==> config.mk <==
export PLATFORM = ihp-sg13g2
export DESIGN_NAME = gray_counter_n
export DESIGN_NICKNAME = d
export VERILOG_FILES = /design/src/rtl/gray_cnt_pkg.sv /design/src/rtl/gray_enc.sv /design/src/rtl/gray_counter_n.sv
export SDC_FILE = /design/constraint.sdc
export NUM_CORES = 1
export LEC_CHECK = 0
export BUFFER_PORTS_ARGS = -buffer_cell sg13g2_buf_2
export CORE_AREA = 20 20 83 86
export CTS_BUF_LIST = sg13g2_buf_8
export DETAILED_ROUTE_END_ITERATION = 10
export DIE_AREA = 0 0 103 106
export PLACE_DENSITY_LB_ADDON = 0.05
export SLEW_MARGIN = 20
export SYNTH_ARGS = -nofsm -noshare
export SYNTH_HDL_FRONTEND = slang
export SYNTH_HIERARCHICAL = 1
export SYNTH_SLANG_ARGS = --single-unit
==> constraint.sdc <==
create_clock -name clk -period 1.6 [get_ports clk]
set_clock_uncertainty 0.2 [all_clocks]
set_input_delay 0.24 -clock clk [delete_from_list [all_inputs] [get_ports clk]]
set_output_delay 0.24 -clock clk [all_outputs]
set_load 0.02 [all_outputs]
==> src/rtl/gray_cnt_pkg.sv <==
// Shared mode encodings and a width-agnostic binary-to-Gray helper for the counter family.
// Pure declarations: no latency, no flow control.
package gray_cnt_pkg;

  localparam int MAX_W = 32;

  localparam logic [1:0] MODE_UP_WRAP = 2'b00;
  localparam logic [1:0] MODE_DN_WRAP = 2'b01;
  localparam logic [1:0] MODE_UP_SAT  = 2'b10;
  localparam logic [1:0] MODE_DN_SAT  = 2'b11;

  // mask selects the live low bits so a single function serves every width
  function automatic logic [MAX_W-1:0] bin2gray(input logic [MAX_W-1:0] b,
                                                input logic [MAX_W-1:0] mask);
    logic [MAX_W-1:0] m;
    m = b & mask;
    return (m ^ (m >> 1)) & mask;
  endfunction

endpackage

==> src/rtl/gray_enc.sv <==
// Combinational WIDTH-bit binary-to-Gray encoder.
// Latency 0; no flow control.
module gray_enc
  import gray_cnt_pkg::*;
#(
  parameter int WIDTH = 4
) (
  input  logic [WIDTH-1:0] bin,
  output logic [WIDTH-1:0] gray
);

  localparam logic [MAX_W-1:0] MASK = {MAX_W{1'b1}} >> (MAX_W - WIDTH);

  assign gray = WIDTH'(bin2gray(MAX_W'(bin), MASK));

endmodule

==> src/rtl/gray_counter_n.sv <==
// Up/down wrap/saturate counter with registered binary, Gray and terminal-count outputs.
// Latency 1 clk; no backpressure (en gates stepping); GRAY_CNT_WRAP_FLAG_EN adds sticky wrap_flag.
module gray_counter_n
  import gray_cnt_pkg::*;
#(
  parameter int               WIDTH   = 4,
  parameter logic [WIDTH-1:0] RST_VAL = '0
) (
  input  logic             clk,
  input  logic             rst,
  input  logic             set,
  input  logic             load,
  input  logic [WIDTH-1:0] din,
  input  logic             en,
  input  logic [1:0]       mode,
`ifdef GRAY_CNT_WRAP_FLAG_EN
  input  logic             wrap_clr,
  output logic             wrap_flag,
`endif
  output logic [WIDTH-1:0] bin,
  output logic [WIDTH-1:0] gray,
  output logic             tc
);

  localparam logic [WIDTH-1:0] ALL_ONES = '1;

  logic             up;
  logic             sat;
  logic             at_term;
  logic [WIDTH-1:0] bin_nxt;
  logic [WIDTH-1:0] bin_d;
  logic [WIDTH-1:0] gray_d;
  logic             tc_nxt;

  assign up      = (mode == MODE_UP_WRAP) || (mode == MODE_UP_SAT);
  assign sat     = (mode == MODE_UP_SAT) || (mode == MODE_DN_SAT);
  assign at_term = up ? (bin == ALL_ONES) : (bin == '0);

  always_comb begin
    bin_nxt = bin;
    tc_nxt  = 1'b0;
    if (set) begin
      bin_nxt = ALL_ONES;
    end else if (load) begin
      bin_nxt = din;
    end else if (en) begin
      tc_nxt = at_term;
      if (!(sat && at_term)) begin
        bin_nxt = up ? (bin + 1'b1) : (bin - 1'b1);
      end
    end
  end

  // Reset is folded in ahead of the encoder so gray tracks bin even on the reset edge
  assign bin_d = rst ? RST_VAL : bin_nxt;

  gray_enc #(.WIDTH(WIDTH)) u_enc (
    .bin  (bin_d),
    .gray (gray_d)
  );

  always_ff @(posedge clk) begin
    bin  <= bin_d;
    gray <= gray_d;
    if (rst) tc <= 1'b0;
    else     tc <= tc_nxt;
  end

`ifdef GRAY_CNT_WRAP_FLAG_EN
  logic wrap_set;
  assign wrap_set = en && !set && !load && !sat && at_term;

  always_ff @(posedge clk) begin
    if (rst)           wrap_flag <= 1'b0;
    else if (wrap_clr) wrap_flag <= 1'b0;
    else if (wrap_set) wrap_flag <= 1'b1;
  end
`endif

endmodule
# After elaboration in Yosys (flattened, before gate mapping)
# Cells that the tools add are included.
# totals
output_inout_bits	9
inputBits	11
word_cells	23
reg_bits	9
# classes
eq_ne	3
n_addsub	2
bitwise	2
reduce_logical	6
n_mux	7
# op_table
cell	n
4-bit two-way mux	6
4-bit by 1-bit adder with 4-bit output, second input constant	1
2-bit equality test, second input constant	2
4-bit equality test, second input constant	1
4-bit logical NOT	1
4-bit OR reduction	1
4-bit by 1-bit subtractor with 4-bit output, second input constant	1
4-bit by 3-bit bitwise XOR with 4-bit output	1
2-bit logical NOT	1
1-bit logical OR	2
1-bit logical AND	1
1-bit two-way mux	1
1-bit NOT	1

# Depth between registers and ports, before layout
# Gate-level depths: netlist of the first run.
# logic_depth
ltp_word	10
ltp_mapped	6

# Cells and area by module
# Netlist of the first run, hierarchy kept.
# modules_own_cells
mod	area_per_inst_um2	cells_each	instances
gray_counter_n	923.5	60	1
gray_enc	50.8	4	1

# Least setup slack after synthesis of the first run
# No wires, ideal clock.
# synth_path
kind	flip-flop to flip-flop
from	register bin[1]
to	register gray[2]
path_stages_with_launch	7
period_less_slack_ns	1.482
setup_time_ns	0.129
path_slack_ns	0.118
t_arrival_ns	1.153
path_cell_list	dfrbpq_1 and3_2 and4_1 nor2_1 mux2_1 a221oi_1 xor2_1
# synth_via
elab_chain_len	9
word_cells_on_any_way	13
classes_between	add/sub: 2; eq/ne: 1; mux: 7; bitwise: 1; reduce/logical: 2
# synth_rtl
element	line	source
from (decl)	gray_counter_n.sv:20	output logic [WIDTH-1:0] bin,
from (signal assigned)	gray_counter_n.sv:63	bin <= bin_d;
branches (longest 3 deep; another with 4-bit by 1-bit subtractor with 4-bit output)	n/a	
4-bit two-way mux (*)	gray_counter_n.sv:48	if (!(sat && at_term)) begin
4-bit two-way mux (*)	gray_counter_n.sv:46	end else if (en) begin
4-bit two-way mux (*)	gray_counter_n.sv:44	end else if (load) begin
4-bit two-way mux (*)	gray_counter_n.sv:42	if (set) begin
4-bit two-way mux (*)	gray_counter_n.sv:55	assign bin_d = rst ? RST_VAL : bin_nxt;
via bin_d[2]	gray_counter_n.sv:31	logic [WIDTH-1:0] bin_d;
4-bit by 3-bit bitwise XOR with 4-bit output (*)	gray_cnt_pkg.sv:17	return (m ^ (m >> 1)) & mask;
via gray_d[2]	gray_counter_n.sv:32	logic [WIDTH-1:0] gray_d;
to (signal assigned)	gray_counter_n.sv:64	gray <= gray_d;
to (decl)	gray_counter_n.sv:21	output logic [WIDTH-1:0] gray,
# Mark *: on every way through the listed nets, which the timed path passes.
# A chain may end at the register's enable or synchronous reset.

# Final worst setup path of the first run
# Ends and elaborated chain as after synthesis.

==> results of run 1 <==
-- metal layers --
metal   wire (um)  global-route usage [%]  part of all wire [%]
Metal5          0                       0                     0
Metal4          5                       0                  0.22
Metal3       1063                   5.102                    48
Metal2       1164                   7.632                    52
-- cells in the mapped netlist (all sizes together) --
library cell,number
dfrbpq,9
nor3,4
a22oi,2
inv,3
nand3,3
a221oi,1
and4,1
and2,3
nand2b,3
mux2,2
o21ai,7
xor2,3
or3,1
and3,1
nor2,8
a21oi,6
tiehi,1
or2,2
nor4,2
buf,1
nor2b,1
-- power by group through the flow --
stage	logic [uW]	clock network (uW)	registers [uW]
global placement	102	0	343
global route	115	217	343
floorplan	41.4	0	356
detailed placement	101	0	343
CTS	101	207	341
finish	103	204	341
-- placed cells by master (no fill, tap or decap), drive strengths merged --
| cell type | n |
|---|---|
| a22oi | 2 |
| nor4 | 2 |
| or2 | 2 |
| nor2 | 8 |
| a21oi | 6 |
| a221oi | 1 |
| dfrbpq | 9 |
| nor2b | 1 |
| and2 | 3 |
| o21ai | 7 |
| nor3 | 4 |
| or3 | 1 |
| xor2 | 3 |
| nand2b | 3 |
| and3 | 1 |
| tiehi | 9 |
| buf | 31 |
| nand3 | 3 |
| inv | 4 |
| and4 | 1 |
| mux2 | 2 |
-- through the flow --
stage / instances / util [%] / setup slack (ns) / total power (uW)
2_1_floorplan: 72 / - / 0.1181 / 397.2
3_3_place_gp: 96 / 32.88 / 0.05549 / 445.0
3_5_place_dp: 96 / 32.88 / 0.04101 / 443.2
4_1_cts: 100 / 34.90 / 0.02158 / 649.1
5_1_grt: 103 / 35.58 / 0.02329 / 675.6
6_report: 103 / 35.58 / 0.1112 / 646.8
-- cell families after synthesis --
group | count (synthesis) | synth area share (%)
compound gates | 16 | 15.82
other cells | 1 | 0.7449
simple gates | 29 | 27.38
flops | 9 | 45.25
xor+xnor | 3 | 4.470
mux | 2 | 3.911
buf+inv | 4 | 2.421
-- layout make-up --
| class | count | area (sq um) |
|---|---|---|
| Tie cell | 9 | 65.32 |
| Sequential cell | 9 | 440.9 |
| Multi-Input combinational cell | 50 | 502.6 |
| Clock buffer | 3 | 70.76 |
| Fill cell | 263 | 2431 |
| Timing Repair Buffer | 28 | 241.3 |
| Inverter | 3 | 16.33 |
| Clock inverter | 1 | 5.443 |
-- final timing paths --
kind	to	startpoint	slack [ns]	cells past startpoint
worst max-delay path	gray[2]	bin[1]	0.11	7
worst min register to register	tc	bin[3]	0.24	2
worst max register to register	gray[2]	bin[1]	0.11	7
worst min-delay path	tc	rst	0.11	2
-- state kept, by name (all words and copies together), names as in the netlist --
register and cells:
bin 4, gray 4, tc 1
-- what timing repair did --
action                                 in CTS  in global routing
setup endpoints to repair                   0                  3
setup buffers                               0                  3
endpoints found under the hold margin       0                  0
==> run_results.csv, run 1 <==
group,metric,value,unit
setup_path,required,1.40,ns
die,taps,0,
sta,worst_pin_slew,0.1803,ns
worst_hold_path,hold_path_class,"input port to flop",
die,die_height,106,um
outcome,run_status,"finished, final reports clean",
global_route,grt_use_total,3.092,%
setup_path,path_cells,"and3_2 -> and4_1 -> nor2_1 -> mux2_1 -> a221oi_1 -> buf_2 -> xor2_1",
place,io_buffers,19,
setup_path,worst-setup-path-type,"flop to flop",
routing,via_per_inst,5.272,
routing,firstDrtPassIters,3,
logic_synthesis,synthesis.area,974.3,sq um
sta,relSlewSlack,92.81,%
routing,wl_per_cell,21.68,um
logic_synthesis,synth-seq-cells,9,
clock_tree,clk_latency,0.12,ns
setup_path,worst-path-buf-inv,1,
sta,hold_viol_final,0,
place,placed_area,1241,sq um
setup_path,cp-start-kind,"flop",
power,p_seq_share,52.7,%
routing,drt-initial-drc-count,13,
die,design.die.area,10920,sq um
global_route,grt_pass1_vias,564,
routing,ant_nets,0,
finish,diodes,0,
clock_tree,cts_tree,"built",
global_route,grt_pass1_wl,3.535,mm
clock_tree,numCtsBuffers,3,
clock_tree,clock_path_buffers,2,
logic_synthesis,avgSynthCellArea,15.22,sq um
sta,max_freq,671.7,MHz
global_route,antenna_found_initial,0,
die,coreArea,3774,sq um
place,globalplace.congestion,0.5095,
power,p_clk_share,31.5,%
finish,nNetsFinal,115,
setup_path,slowest_stage,"dfrbpq_1",
sta,setup_violations,0,
finish,final_area,1343,sq um
finish,syn_to_final_growth,37.80,%
power,p_int,516.5,uW
place,dp_hpwl,1.851,mm
global_route,grt_max_degree,9,
sta,grt_setup_unrepaired,"false",
clock_tree,cts.sink_count,9,
power,p_comb_share,15.9,%
logic_synthesis,yosysSeqAreaShare,45.25,%
global_route,grt-ovfl-total,0,
setup_path,crit_fanout,8,
routing,drc,0,
sta,report.final.slew_viol_count,0,
clock_tree,cts_resized,0,
logic_synthesis,yosys-top-cells-area,"dfrbpq_1 45%, o21ai_1 6.5%, nor2_1 6.0%",
setup_path,path_delay_family,"simple AND/OR/NAND/NOR gates",
logic_synthesis,ys_warn_count,4,
flow_run,maxCapViolations,0,
finish,drive_above_1_share,26.21,%
clock_tree,path_clk_slew,0.03,ns
clock_tree,root_buffer,"buf_8",
setup_path,worst_ep_arrival_time,1.29,ns
logic_synthesis,syn_inst,64,
power,swShare,20.12,%
sta,fin_setup_tns,0,ns
routing,routed_wirelength,2.233,mm
sta,layout_min_cycle_time,1.489,ns
sta,hold_slack,0.1061,ns
power,switchingPower,130.1,uW
die,rows,16,
power,peakVddDrop,3409,uV
clock_tree,postCtsHoldBufs,0,
setup_path,end_kind,"flop",
logic_synthesis,ys_types,23,
setup_path,cpPeakStageDelay,0.25,ns
sta,drv_fanout,0,
sta,period_share,93.05,%
die,initial_core_util,25.82,%
die,dieWidth,103,um
logic_synthesis,netlist.area_leader.share,45.25,%
power,p_leak,0.1555,uW
power,power_density,481.7,nW/um^2
die,io_pins,20,
routing,vias,543,
logic_synthesis,yosysTopAreaCell,"dfrbpq_1",
clock_tree,htree_num_levels,1,
(Power assumes the default switching activity.)
==> run 2: changes to the inputs <==
- BUFFER_PORTS_ARGS: -buffer_cell sg13g2_buf_2 -> -buffer_cell sg13g2_buf_4
- SYNTH_HIERARCHICAL: 1 -> default
==> run 2 against run 1 <==
Against the previous run:
- flip-flop and latch count down 1
- core utilization up 4.2 points
- critical path depth up 1
- clock power down 6%
- fmax up 4.2%
- global-route usage up 0.33 points
- critical endpoint unchanged
- sequential share of layout area down 6.8 points
- via count up 3.1%
- area after synthesis up 7.6%
- first-iteration DRC count up 85%
==> run_results.csv, run 2 <==
group,metric,value,unit
routing,wl_per_cell,20.76,um
sta,fin_setup_tns,0,ns
setup_path,cp-start-kind,"flop",
logic_synthesis,synth_most_common_cell,"dfrbpq_1",
sta,drv_fanout,0,
place,dp.cells,108,
die,design.die.area,10920,sq um
logic_synthesis,synthTopCellsByCount,"8 x dfrbpq_1, 7 x inv_1, 6 x nor2_1, 6 x nor2b_1, 6 x nor3_1",
setup_path,reg2regPathDepth,8,
routing,wl_metal4,13,um
logic_synthesis,yosysTopAreaCell,"dfrbpq_1",
setup_path,crit_fanout,7,
logic_synthesis,synth_flop_cell,"dfrbpq_1",
die,io_pins,20,
global_route,grt_pass1_vias,668,
sta,report.final.slew_viol_count,0,
routing,vias,560,
global_route,antenna_found_initial,0,
die,die_height,106,um
setup_path,worst_ep_arrival_time,1.22,ns
die,rows,16,
setup_path,reg2reg_from,"bin[1]",
logic_synthesis,synth-seq-cells,8,
logic_synthesis,yosys-top-cells-area,"dfrbpq_1 37%, nor2b_1 5.2%, nor3_1 5.2%",
finish,final_common_cell,"buf_4",
logic_synthesis,ys_types,26,
setup_path,r2r-end,"gray[2]",
power,power,602.1,uW
place,io_buffers,19,
global_route,grt_max_degree,9,
sta,grt_setup_unrepaired,"false",
logic_synthesis,netlist.area_leader.share,37.37,%
power,power_density,400.8,nW/um^2
setup_path,worst-setup-path-type,"flop to flop",
finish,fin_util,39.81,%
clock_tree,numCtsBuffers,3,
setup_path,end_kind,"flop",
setup_path,required,1.39,ns
logic_synthesis,yosysSeqAreaShare,37.37,%
logic_synthesis,avgSynthCellArea,13.80,sq um
die,taps,0,
flow_run,maxCapViolations,0,
clock_tree,path_clk_slew,0.02,ns
finish,nNetsFinal,127,
global_route,grt_pass1_wl,4.053,mm
finish,regMostFlops,"bin",
clock_tree,cts_tree,"built",
sta,period_share,89.27,%
clock_tree,cts.sink_count,8,
logic_synthesis,ys_warn_count,1,
power,peakVddDrop,2281,uV
worst_hold_path,holdPathEnd,"bin[0]",
routing,drc,0,
finish,nFillCells,247,
finish,multiInputGateArea,573.4,sq um
routing,ant_nets,0,
finish,reg_top3,"bin: 4 flops, gray: 3 flops, tc: 1 flops",
place,globalplace.congestion,0.4855,
place,dp_hpwl,1.977,mm
routing,via_per_inst,4.912,
sta,hold_viol_final,0,
finish,drive_above_1_share,25.44,%
logic_synthesis,syn_inst,76,
global_route,grt_use_total,3.420,%
finish,diodes,0,
sta,worst_pin_slew,0.1520,ns
worst_hold_path,min_from,"rst",
sta,max_freq,700.2,MHz
finish,syn_to_final_growth,43.25,%
finish,ff_latch_area,391.9,sq um
worst_hold_path,hold_path_class,"input port to flop",
finish,largest_reg_flops,4,
routing,firstDrtPassIters,4,
routing,drt-initial-drc-count,24,
setup_path,rrSetupSlack,0.17,ns
routing,routed_wirelength,2.367,mm
clock_tree,htree_num_levels,1,
routing,metal3_length,1.044,mm
sta,relSlewSlack,93.94,%
global_route,grt-ovfl-total,0,
finish,layout_common_cells,"19 x buf_4, 8 x dfrbpq_1, 8 x tiehi, 8 x buf_1, 7 x inv_1",
outcome,run_status,"finished, final reports clean",
clock_tree,root_buffer,"buf_8",
die,initial_core_util,27.79,%
worst_hold_path,whs_path_depth,2,
sta,layout_min_cycle_time,1.428,ns
routing,drt-metal2-wl,1.310,mm
clock_tree,clock_path_buffers,2,
sta,setup_violations,0,
die,coreArea,3774,sq um
logic_synthesis,synthesis.area,1049,sq um
power,p_leak,0.1505,uW
die,dieWidth,103,um
finish,instances_no_fill,114,
clock_tree,clk_latency,0.12,ns
-- run 2: cell types whose count changed in the layout (fill, tap and decap cells not counted), sizes merged, moves of 2 or more --
cell,delta
nor2b,+5
buf,+3
inv,+3
a21o,+2
a221oi,+2
and2,+2
nand2,+2
nand3,-2
nand3b,+2
nor2,-2
nor3,+2
o21ai,-2
xnor2,+2
xor2,-2
-- run 2: routing by layer --
metal | share of wire (%) | vias to the layer above | global-route usage, %
Metal2 | 55 | 225 | 8.644
Metal1 | - | 333 | -
Metal4 | 0.55 | 0 | 0
Metal3 | 44 | 2 | 5.497
Metal5 | 0 | - | 0
-- run 2: worst max-delay path by stage --
stage | start | endpoint | slack, ns | depth (start not counted)
CTS | bin[1] | gray[2] | 0.08 | 7
global placement | mode[0] | gray[2] | 0.10 | 8
floorplan | bin[0] | gray[2] | 0.09 | 7
detailed placement | mode[0] | gray[1] | 0.04 | 8
global route | bin[1] | gray[2] | 0.03 | 8
finish | bin[1] | gray[2] | 0.17 | 8
-- run 2: worst max-delay path, cell delays in order (launching register included) --
cell      delay [ns]
dfrbpq_1        0.18
and2_2          0.15
nand4_1         0.11
buf_2           0.11
and2_1          0.07
a221oi_1        0.14
buf_1           0.14
xor2_1          0.09
nor3_1          0.09
-- run 2: report_power, final --
part | total (uW) | switching (uW) | internal [uW]
logic | 120 | 59.4 | 60.7
clock network | 192 | 54.5 | 138
registers | 290 | 4.13 | 286
total | 602 | 118 | 484
-- run 2: cells by family (layout without fill, tap and decap cells) --
group                  count (synthesis)  count (layout)  synth area share, %
AO/OA/AOI/OAI                         16              16                16.26
XOR/XNOR                               3               3                4.152
other                                  1               8               0.6921
buffers and inverters                 10              41                7.267
multiplexers                           1               1                1.730
AND/OR/NAND/NOR                       37              37                32.53
flip-flops                             8               8                37.37
-- run 2: metrics by stage --
| step | instance area (sq um) | worst slack (ns) | hold WS [ns] |
|---|---|---|---|
| finish | 1502 | 0.1718 | 0.07848 |
| global route | 1502 | 0.03366 | 0.08145 |
| CTS | 1477 | 0.07828 | 0.07411 |
| detailed placement | 1406 | 0.03984 | 0.2051 |
| global placement | 1406 | 0.1018 | 0.2051 |
| floorplan | 1100 | 0.08913 | 0.09272 |
-- run 2: layout make-up --
class | instances | share of cell area [%]
multi-input cells | 57 | 38.16
flip-flops and latches | 8 | 26.09
repair buffers | 31 | 24.64
clock buffers | 3 | 4.710
tie cells | 8 | 3.865
inverters | 7 | 2.536
-- run 2: what timing repair did --
action / 4_1_cts / 5_1_grt
gates resized for setup: 0 / 0
setup buffers: 0 / 3
hold buffers: 0 / 0
endpoints found under the setup margin: 0 / 4
==> run 3: changes to the inputs <==
- MAX_ROUTING_LAYER: default -> Metal4
==> run 3 against run 2 <==
Against the previous run:
- setup slack better by 0.0034 ns
- global-route usage up 1.4 points
- hold slack hardly changed
- routed wire length unchanged
- sequential share of layout area unchanged
- clock power about the same
- critical endpoint unchanged
- largest cell class unchanged
- largest power group unchanged
==> run_results.csv, run 3 (synthesized netlist as in run 2, its figures left out) <==
group,metric,value,unit
global_route,grt_pass1_vias,678,
setup_path,worst-setup-path-type,"flop to flop",
clock_tree,path_clk_slew,0.02,ns
power,switchingPower,118.3,uW
clock_tree,htree_num_levels,1,
setup_path,crit_fanout,7,
global_route,grt_max_degree,9,
finish,regMostFlops,"bin",
clock_tree,cts.sink_count,8,
finish,final_common_cell,"buf_4",
setup_path,worst_ep_arrival_time,1.21,ns
power,swShare,19.63,%
clock_tree,clock_path_buffers,2,
die,taps,0,
routing,ant_nets,0,
routing,drc,0,
global_route,grt_pass1_wl,4.053,mm
routing,routed_wirelength,2.367,mm
global_route,grt-ovfl-total,0,
sta,setup_violations,0,
worst_hold_path,hold_path_class,"input port to flop",
die,coreArea,3774,sq um
sta,worst_pin_slew,0.1506,ns
setup_path,end_kind,"flop",
routing,drt-initial-drc-count,20,
finish,layout_common_cells,"19 x buf_4, 8 x dfrbpq_1, 8 x tiehi, 8 x buf_1, 7 x inv_1",
sta,relSlewSlack,93.99,%
power,p_leak,0.1505,uW
finish,nNetsFinal,127,
finish,nFillCells,247,
clock_tree,clk_latency,0.12,ns
routing,firstDrtPassIters,2,
sta,fin_setup_tns,0,ns
place,globalplace.congestion,0.5971,
sta,drv_fanout,0,
finish,syn_to_final_growth,43.25,%
power,p_comb_share,19.9,%
die,initial_core_util,27.79,%
power,power_density,400.9,nW/um^2
die,rows,16,
power,power,602.3,uW
die,design.die.area,10920,sq um
sta,period_share,89.06,%
global_route,grt_use_total,4.805,%
clock_tree,root_buffer,"buf_8",
outcome,run_status,"finished, final reports clean",
power,p_int,483.9,uW
global_route,antenna_found_initial,0,
finish,drive_above_1_share,25.44,%
place,io_buffers,19,
finish,diodes,0,
setup_path,required,1.39,ns
die,io_pins,20,
sta,report.final.slew_viol_count,0,
clock_tree,cts_resized,0,
flow_run,maxCapViolations,0,
finish,multiInputGateArea,573.4,sq um
finish,largest_reg_flops,4,
routing,wl_per_cell,20.76,um
power,peakVddDrop,2271,uV
finish,ff_latch_area,391.9,sq um
sta,max_freq,701.8,MHz
sta,grt_setup_unrepaired,"false",
power,p_seq_share,48.1,%
finish,reg_top3,"bin: 4 flops, gray: 3 flops, tc: 1 flops",
clock_tree,cts_tree,"built",
clock_tree,postCtsHoldBufs,0,
clock_tree,numCtsBuffers,3,
power,p_clk_share,32.0,%
sta,layout_min_cycle_time,1.425,ns
setup_path,cp-start-kind,"flop",
place,dp_hpwl,1.977,mm
die,die_height,106,um
routing,via_per_inst,4.982,
die,dieWidth,103,um
clock_tree,cts_setup_buffers,0,
routing,vias,568,
sta,hold_viol_final,0,
run 3: cell counts in the layout (fill, tap and decap cells not counted):
Identical to the previous run, type by type.
run 3: final cells by class:
cell class,count,area share (%)
Inverter,7,2.536
Sequential cell,8,26.09
Multi-Input combinational cell,57,38.16
Tie cell,8,3.865
Timing Repair Buffer,31,24.64
Clock buffer,3,4.710
run 3: final timing paths:
kind,start,to,slack (ns),depth (start not counted)
min,rst,bin[0],0.08,2
min reg2reg,bin[0],tc,0.29,5
max reg2reg,bin[1],gray[2],0.18,8
max,bin[1],gray[2],0.18,8
run 3: power groups by stage:
| stage | clock [uW] | combinational [uW] | sequential [uW] |
|---|---|---|---|
| 5_1_grt | 205 | 135 | 291 |
| 3_3_place_gp | 0 | 119 | 292 |
| 6_report | 193 | 120 | 290 |
| 4_1_cts | 198 | 119 | 290 |
| 2_1_floorplan | 0 | 55.2 | 303 |
| 3_5_place_dp | 0 | 119 | 292 |
run 3: per-layer routing:
layer / part of all wire, % / routed length [um] / global-route usage [%]
Metal2: 55 / 1305 / 8.644
Metal3: 44 / 1043 / 5.497
Metal4: 0.76 / 18 / 0
Metal5: 0 / 0 / -
run 3: per-stage QoR:
step / utilization (%) / setup slack, ns / area (sq um) / cells / hold slack (ns)
2_1_floorplan: - / 0.08913 / 1100 / 83 / 0.09272
3_3_place_gp: 37.26 / 0.1018 / 1406 / 108 / 0.2051
3_5_place_dp: 37.26 / 0.03984 / 1406 / 108 / 0.2051
4_1_cts: 39.13 / 0.07828 / 1477 / 111 / 0.07411
5_1_grt: 39.81 / 0.03367 / 1502 / 114 / 0.08145
6_report: 39.81 / 0.1751 / 1502 / 114 / 0.07864
run 3: critical path: stages (launching register included):
cell and delay [ns]:
dfrbpq_1 0.18, buf_2 0.11, or2_2 0.14, a21oi_1 0.12, a221oi_1 0.12, a221oi_1 0.11
buf_1 0.14, xor2_1 0.09, nor3_1 0.09
